[src/rtl/sti_dac_gen_if.sv]
// Bundle of all frame-request, serial and pixel-memory signals of sti_dac_gen.
// master: frame source / pixel-memory side (testbench or parent block).
// slave : sti_dac_gen itself.
// Signals: load, pi_data, pi_length, pi_fill, pi_msb, pi_low, pi_end (requests),
//          pi_ready, so_data, so_valid, pixel_wr, pixel_addr, pixel_dataout,
//          pixel_finish, state_dbg (debug view of the FSM state), and
//          pixel_ovf only when STI_DAC_GEN_OVF_EN is defined.
// Handshake: a frame is accepted on a rising clock edge where load=1 and
// pi_ready=1; load is ignored whenever pi_ready=0. so_data is meaningful
// only while so_valid=1; pixel_addr/pixel_dataout only while pixel_wr=1.
interface sti_dac_gen_if #(
  parameter int DATA_W = 16,
  parameter int PIX_W  = 8,
  parameter int ADDR_W = 8
);
  logic              load;
  logic [DATA_W-1:0] pi_data;
  logic [1:0]        pi_length;
  logic              pi_fill;
  logic              pi_msb;
  logic              pi_low;
  logic              pi_end;
  logic              pi_ready;
  logic              so_data;
  logic              so_valid;
  logic              pixel_wr;
  logic [ADDR_W-1:0] pixel_addr;
  logic [PIX_W-1:0]  pixel_dataout;
  logic              pixel_finish;
  logic [1:0]        state_dbg;
`ifdef STI_DAC_GEN_OVF_EN
  logic              pixel_ovf;
`endif

  modport master (
    output load, pi_data, pi_length, pi_fill, pi_msb, pi_low, pi_end,
`ifdef STI_DAC_GEN_OVF_EN
    input  pixel_ovf,
`endif
    input  pi_ready, so_data, so_valid, pixel_wr, pixel_addr, pixel_dataout,
           pixel_finish, state_dbg
  );

  modport slave (
    input  load, pi_data, pi_length, pi_fill, pi_msb, pi_low, pi_end,
`ifdef STI_DAC_GEN_OVF_EN
    output pixel_ovf,
`endif
    output pi_ready, so_data, so_valid, pixel_wr, pixel_addr, pixel_dataout,
           pixel_finish, state_dbg
  );
endinterface

[src/rtl/sti_dac_gen.sv]
// sti_dac_gen: serial transmit interface plus pixel-memory writer.
// Accepts one parallel word per frame, expands it to DATA_W/2, DATA_W,
// 3*DATA_W/2 or 2*DATA_W bits, shifts it out one bit per cycle and packs
// every PIX_W serial bits (first bit in the pixel MSB) into a pixel write.
// A frame flagged pi_end is followed by zero-filling the rest of the pixel
// memory, after which pixel_finish stays high until reset.
// Ports: clk, reset (synchronous, active high), bus (sti_dac_gen_if.slave).
// Optional feature macro: STI_DAC_GEN_OVF_EN -- when defined, writes beyond
// DEPTH are suppressed and flagged on the sticky bus.pixel_ovf output; when
// undefined, the address wraps and later writes overwrite earlier pixels.
module sti_dac_gen #(
  parameter int DATA_W = 16,
  parameter int PIX_W  = 8,
  parameter int ADDR_W = 8
) (
  input  logic         clk,
  input  logic         reset,
  sti_dac_gen_if.slave bus
);
  localparam int FW  = 2 * DATA_W;          // widest frame
  localparam int IW  = $clog2(FW);          // frame bit index width
  localparam int CW  = IW + 1;              // frame length / bit counter width
  localparam int PCW = $clog2(PIX_W + 1);   // bits-in-pixel counter width
  localparam logic [ADDR_W:0]   WLAST = (ADDR_W + 1)'((2 ** ADDR_W) - 1);
  localparam logic [ADDR_W-1:0] ALAST = '1;

  typedef enum logic [1:0] {IDLE, SHIFT, ZFILL, DONE} state_t;

  state_t             state_q, state_d;
  logic [FW-1:0]      frame_q, frame_in;
  logic [CW-1:0]      len_q, len_in, bit_cnt_q;
  logic               msb_q, end_q;
  logic [PIX_W-2:0]   pix_acc_q;
  logic [PCW-1:0]     pix_cnt_q;
  logic [ADDR_W-1:0]  addr_q;
  logic [ADDR_W:0]    wcnt_q;

  logic [IW-1:0]      idx;
  logic               bit_now, last_bit, grp_end, full, full_after;
  logic               wr_req, wr_en;
  logic [PIX_W-1:0]   acc_next;

  // Frame expansion: the frame is kept right-aligned and its length in len.
  always_comb begin
    frame_in = '0;
    len_in   = '0;
    case (bus.pi_length)
      2'd0: begin
        frame_in[DATA_W/2-1:0] = bus.pi_low ? bus.pi_data[DATA_W-1:DATA_W/2]
                                            : bus.pi_data[DATA_W/2-1:0];
        len_in = CW'(DATA_W / 2);
      end
      2'd1: begin
        frame_in[DATA_W-1:0] = bus.pi_data;
        len_in = CW'(DATA_W);
      end
      2'd2: begin
        frame_in[3*DATA_W/2-1:0] = bus.pi_fill
          ? {bus.pi_data, {(DATA_W/2){1'b0}}}
          : {{(DATA_W/2){1'b0}}, bus.pi_data};
        len_in = CW'(3 * DATA_W / 2);
      end
      default: begin
        frame_in = bus.pi_fill ? {bus.pi_data, {DATA_W{1'b0}}}
                               : {{DATA_W{1'b0}}, bus.pi_data};
        len_in = CW'(FW);
      end
    endcase
  end

  assign idx      = msb_q ? IW'(len_q - CW'(1) - bit_cnt_q) : IW'(bit_cnt_q);
  assign bit_now  = frame_q[idx];
  assign last_bit = (bit_cnt_q == len_q - CW'(1));
  assign grp_end  = (pix_cnt_q == PCW'(PIX_W - 1));
  assign acc_next = {pix_acc_q, bit_now};
  assign full     = wcnt_q[ADDR_W];

  assign wr_req = ((state_q == SHIFT) && grp_end) || (state_q == ZFILL);
`ifdef STI_DAC_GEN_OVF_EN
  assign wr_en  = wr_req && !full;
`else
  assign wr_en  = wr_req;
`endif
  // Memory is full once the write landing this cycle is the DEPTH-th one.
  assign full_after = full || (wr_en && (wcnt_q == WLAST));

  always_comb begin
    state_d = state_q;
    case (state_q)
      IDLE:  if (bus.load) state_d = SHIFT;
      SHIFT: begin
        if (last_bit) begin
          if (!end_q)          state_d = IDLE;
          else if (full_after) state_d = DONE;
          else                 state_d = ZFILL;
        end
      end
      ZFILL: if (addr_q == ALAST) state_d = DONE;
      default: state_d = DONE;
    endcase
  end

  always_ff @(posedge clk) begin
    if (reset) begin
      state_q   <= IDLE;
      frame_q   <= '0;
      len_q     <= '0;
      bit_cnt_q <= '0;
      msb_q     <= 1'b0;
      end_q     <= 1'b0;
      pix_acc_q <= '0;
      pix_cnt_q <= '0;
      addr_q    <= '0;
      wcnt_q    <= '0;
    end else begin
      state_q <= state_d;
      if ((state_q == IDLE) && bus.load) begin
        frame_q   <= frame_in;
        len_q     <= len_in;
        msb_q     <= bus.pi_msb;
        end_q     <= bus.pi_end;
        bit_cnt_q <= '0;
        pix_cnt_q <= '0;
      end
      if (state_q == SHIFT) begin
        bit_cnt_q <= bit_cnt_q + CW'(1);
        pix_acc_q <= acc_next[PIX_W-2:0];
        pix_cnt_q <= grp_end ? '0 : pix_cnt_q + PCW'(1);
      end
      if (wr_en) begin
        addr_q <= addr_q + ADDR_W'(1);
        // Saturate at DEPTH: only the full condition matters beyond it.
        if (!full) wcnt_q <= wcnt_q + (ADDR_W + 1)'(1);
      end
    end
  end

`ifdef STI_DAC_GEN_OVF_EN
  logic ovf_q;
  always_ff @(posedge clk) begin
    if (reset)                ovf_q <= 1'b0;
    else if (wr_req && full)  ovf_q <= 1'b1;
  end
  assign bus.pixel_ovf = ovf_q;
`endif

  assign bus.pi_ready      = (state_q == IDLE);
  assign bus.so_valid      = (state_q == SHIFT);
  assign bus.so_data       = (state_q == SHIFT) && bit_now;
  assign bus.pixel_wr      = wr_en;
  assign bus.pixel_addr    = addr_q;
  assign bus.pixel_dataout = ((state_q == SHIFT) && wr_en) ? acc_next : '0;
  assign bus.pixel_finish  = (state_q == DONE);
  assign bus.state_dbg     = state_q;
endmodule
[src/flat_wrapper.sv]
// flat-port wrapper written by rule: the top's interface ports become plain ports
module sti_dac_gen_flat 
#(
  parameter int DATA_W = 16,
  parameter int PIX_W  = 8,
  parameter int ADDR_W = 8
)
  (clk, reset, bus_load, bus_pi_data, bus_pi_length, bus_pi_fill, bus_pi_msb, bus_pi_low, bus_pi_end, bus_pi_ready, bus_so_data, bus_so_valid, bus_pixel_wr, bus_pixel_addr, bus_pixel_dataout, bus_pixel_finish, bus_state_dbg);
  sti_dac_gen_if #(.DATA_W(DATA_W), .PIX_W(PIX_W), .ADDR_W(ADDR_W)) bus_i ();
  input  logic clk;
  input  logic reset;
  input wire logic [$bits(bus_i.load)-1:0] bus_load;
  input wire logic [$bits(bus_i.pi_data)-1:0] bus_pi_data;
  input wire logic [$bits(bus_i.pi_length)-1:0] bus_pi_length;
  input wire logic [$bits(bus_i.pi_fill)-1:0] bus_pi_fill;
  input wire logic [$bits(bus_i.pi_msb)-1:0] bus_pi_msb;
  input wire logic [$bits(bus_i.pi_low)-1:0] bus_pi_low;
  input wire logic [$bits(bus_i.pi_end)-1:0] bus_pi_end;
  output wire logic [$bits(bus_i.pi_ready)-1:0] bus_pi_ready;
  output wire logic [$bits(bus_i.so_data)-1:0] bus_so_data;
  output wire logic [$bits(bus_i.so_valid)-1:0] bus_so_valid;
  output wire logic [$bits(bus_i.pixel_wr)-1:0] bus_pixel_wr;
  output wire logic [$bits(bus_i.pixel_addr)-1:0] bus_pixel_addr;
  output wire logic [$bits(bus_i.pixel_dataout)-1:0] bus_pixel_dataout;
  output wire logic [$bits(bus_i.pixel_finish)-1:0] bus_pixel_finish;
  output wire logic [$bits(bus_i.state_dbg)-1:0] bus_state_dbg;
  assign bus_i.load = bus_load;
  assign bus_i.pi_data = bus_pi_data;
  assign bus_i.pi_length = bus_pi_length;
  assign bus_i.pi_fill = bus_pi_fill;
  assign bus_i.pi_msb = bus_pi_msb;
  assign bus_i.pi_low = bus_pi_low;
  assign bus_i.pi_end = bus_pi_end;
  assign bus_pi_ready = bus_i.pi_ready;
  assign bus_so_data = bus_i.so_data;
  assign bus_so_valid = bus_i.so_valid;
  assign bus_pixel_wr = bus_i.pixel_wr;
  assign bus_pixel_addr = bus_i.pixel_addr;
  assign bus_pixel_dataout = bus_i.pixel_dataout;
  assign bus_pixel_finish = bus_i.pixel_finish;
  assign bus_state_dbg = bus_i.state_dbg;
  sti_dac_gen #(.DATA_W(DATA_W), .PIX_W(PIX_W), .ADDR_W(ADDR_W)) u_core (.clk(clk), .reset(reset), .bus(bus_i));
endmodule
[config.mk]
export PLATFORM = ihp-sg13g2
export DESIGN_NAME = sti_dac_gen_flat
export DESIGN_NICKNAME = d
export VERILOG_FILES = /design/src/rtl/sti_dac_gen_if.sv /design/src/rtl/sti_dac_gen.sv /design/src/flat_wrapper.sv
export SDC_FILE = /design/constraint.sdc
export NUM_CORES = 1
export LEC_CHECK = 0
export BUFFER_PORTS_ARGS = -buffer_cell sg13g2_buf_4
export CAP_MARGIN = 20
export CORE_MARGIN = 20
export CORE_UTILIZATION = 35
export DETAILED_ROUTE_END_ITERATION = 12
export HOLD_SLACK_MARGIN = 0.08
export PLACE_DENSITY = 0.55
export SETUP_SLACK_MARGIN = 0.2
export SLEW_MARGIN = 15
export SYNTH_ARGS = -nofsm -noshare
export SYNTH_HDL_FRONTEND = slang
export SYNTH_SLANG_ARGS = --single-unit
[constraint.sdc]
create_clock -name clk -period 3.3 [get_ports clk]
set_input_delay 0.165 -clock clk [delete_from_list [all_inputs] [get_ports clk]]
set_output_delay 0.165 -clock clk [all_outputs]
set_load 0.01 [all_outputs]
==> metrics.cfg <==
[clocking]
hold_buffers = 7
cts-buffers-inserted = 17
postCtsSetupRepairBufs = 0
htreeDepth = 4
clock_sinks = 73
clock_latency_ps = 290
clkSlewWorstSetupHoldPaths_ps = 30
cts_resized = 0
cts_tree = built
cts_buffer_depth = 2
cts-root-buf = buf_8

[floorplan]
core_sq_um = 21200
dieArea_sq_um = 35200
ios = 48
die_w_um = 188
num_rows = 38
die_h_um = 188
taps = 0
start_util_pct = 36.1

[global_route]
antenna_found_initial = 0
track_usage_pct = 5.96
grt.overflow.total = 0
grt_max_degree = 17
grt_pass1_vias = 3762
grt_pass1_wl_um = 24000

[critical_path]
crit_type = reg2out
critPathRequiredTime_ps = 3130
worst-endpoint-arrival_ps = 1930
rrSetupSlack_ps = 1590
end_kind = output pin
worstPathMaxFanout = 8
start_kind = register

[logic_synthesis]
yosysSeqAreaShare_pct = 46.8
synth-simple-area-share_pct = 22.4
synth-seq-cells = 73
synth_comb_area_leader = simple AND/OR/NAND/NOR gates
synthMuxAreaShare_pct = 4.04
synth_warnings = 1
syn_inst = 496
syn_area_sq_um = 7640
synth.distinct_cells = 32
postSynthAreaPerCell_sq_um = 15.4
synth_xor_area_share_pct = 4.56
synth-compound-area-share_pct = 16.2

[detailed_routing]
routed_wl_um = 15100
route.detailed.wl_per_inst_um = 23.6
ant_nets = 0
via_count = 3684
post_drt_via_cell_ratio = 5.76
first_pass_iters = 4
drc_errors = 0
first_iter_violations = 151

[final_layout]
nets = 660
drive_above_1_share_pct = 10.9
multi_input_area_sq_um = 3610
final_cells = 640
diodes = 0
stdcell_area_sq_um = 9660
seq_area_sq_um = 3580
num-fill-cells = 1295
syn_to_final_growth_pct = 26.5
fin_util_pct = 45.6

[sta]
whs_ps = 85.6
clock_skew_ps = 4.13
worst_slew_pin_slew_ps = 475
setup_viol = 0
fin_tns_setup_ps = 0
drv_fanout = 1
finalCritPeriodShare_pct = 63.5
timing.final.ws_setup_ps = 1200
finalCriticalPeriod_ps = 2100
slew_headroom_pct = 81.1
rsz0062_at_grt = no
maxSlewViolCount = 0
fmax_mhz = 477
finalHoldViolCount = 0

[placement]
gp_congestion = 0.476
pre_cts_ws_ps = 1510
placed_area_sq_um = 8740
portBuffers = 47
dp_hpwl_um = 12000
dp_cells = 608

[power_and_ir_drop]
totalPowerFinal_mw = 2.44
pwr_density_cell_nw_per_um2 = 253
seq_power_share_pct = 50.8
p_int_mw = 2.03
peakVddDrop_mv = 3.84
p_switching_mw = 0.414
power_frac_clock_pct = 42.5
combPwrFrac_pct = 6.6
p_leak_nw = 768
netSwitchingFraction_pct = 17.0

[run]
drv_cap = 0

[min_path]
hold_path_class = in2reg

[outcome]
violations = fanout limit
outcome = complete, but fails checks

worst max-delay path: stages, from the launching register on:
cell      delay, ps
dfrbpq_1        200
buf_1           140
buf_1           170
buf_1           200
mux2_1          210
a22oi_1         100
and3_1          150
nor4_1           60
nor4_2          240
nor2_1           80
buf_4            90
layout make-up:
type | count | share of cell area (%)
multi-input cells | 362 | 37.3
flip-flops and latches | 73 | 37.0
repair buffers | 87 | 10.8
clock buffers | 17 | 7.76
tie cells | 73 | 5.48
inverters | 21 | 1.18
clock inverters | 7 | 0.394
path summary, 6_finish.rpt:
check | startpoint | cells past startpoint | endpoint
setup / recovery | u_core.msb_q$_SDFFE_PP0P_ | 10 | bus_so_data
setup reg to reg | u_core.msb_q$_SDFFE_PP0P_ | 9 | u_core.pix_acc_q[0]$_SDFFE_PP0P_
hold / removal | bus_pi_data[9] | 3 | u_core.frame_q[25]$_SDFFE_PP0P_
hold reg to reg | u_core.frame_q[10]$_SDFFE_PP0P_ | 2 | u_core.frame_q[10]$_SDFFE_PP0P_
sequential cells by signal (all words and copies together) (netlist names):
name                   cells
u_core.wcnt_q              9
u_core.frame_q            32
u_core.pix_cnt_q           4
u_core.msb_q               1
u_core.pix_acc_q           7
u_core.end_q               1
u_core.bit_cnt_q           6
u_core.len_q               3
u_core.bus.pixel_addr      8
u_core.bus.state_dbg       2
power by group through the flow:
stage          clock (mW)  combinational, mW  sequential (mW)
2_1_floorplan           0              0.105             1.25
3_3_place_gp            0              0.153             1.25
3_5_place_dp            0              0.155             1.25
4_1_cts              1.06              0.160             1.24
5_1_grt              1.09              0.180             1.24
6_report             1.04              0.162             1.24
per-layer routing:
layer | global-route usage (%) | wire length [um]
Metal2 | 15.1 | 8240
Metal4 | 0.0504 | 339
Metal5 | 0 | 0
Metal3 | 9.31 | 6550
layout by cell type, fill, tap and decap left out, types with 5 or more instances in the layout:
cell type	Yosys	final
nand3_1	9	9
nor3_1	18	18
xnor2_1	13	13
tiehi	1	73
nor2_1	63	63
a21oi_1	52	52
inv_1	21	28
dfrbpq_1	73	73
buf_16	0	16
a221oi_1	15	15
nor2b_1	7	7
nand4_1	8	8
nand2b_1	5	5
dlygate4sd3_1	0	8
and2_1	22	22
buf_1	27	32
xor2_1	11	11
a22oi_1	30	30
o21ai_1	20	20
mux2_1	17	17
buf_4	5	47
nand2_1	50	50
synth_stat cells:
cell | n | area (sq um)
dfrbpq_1 | 73 | 3580
nor2_1 | 63 | 457
a21oi_1 | 52 | 472
nand2_1 | 50 | 363
a22oi_1 | 30 | 325
buf_1 | 27 | 196
and2_1 | 22 | 200
inv_1 | 21 | 114
o21ai_1 | 20 | 181
nor3_1 | 18 | 163
mux2_1 | 17 | 308
a221oi_1 | 15 | 218
xnor2_1 | 13 | 189
xor2_1 | 11 | 160
nand3_1 | 9 | 81.6
nand4_1 | 8 | 87.1
buf_2 | 7 | 63.5
nor2b_1 | 7 | 63.5
buf_4 | 5 | 72.6
nand2b_1 | 5 | 45.4
and3_1 | 4 | 50.8
nand3b_1 | 4 | 50.8
or2_1 | 3 | 27.2
a21o_1 | 2 | 25.4
nor2b_2 | 2 | 25.4
nor4_2 | 2 | 43.5
a21oi_2 | 1 | 14.5
nor3_2 | 1 | 16.3
nor4_1 | 1 | 10.9
or3_1 | 1 | 12.7
or4_1 | 1 | 14.5
tiehi | 1 | 7.26
logic make-up after synthesis:
| group | count (synthesis) |
|---|---|
| DFF | 73 |
| muxes | 17 |
| xor gates and xnor gates | 24 |
| AOI/OAI and AO/OA | 120 |
| buffers and inverters | 60 |
| other | 1 |
| and+or+nand+nor | 201 |
Power figures use the tool's default switching activity.
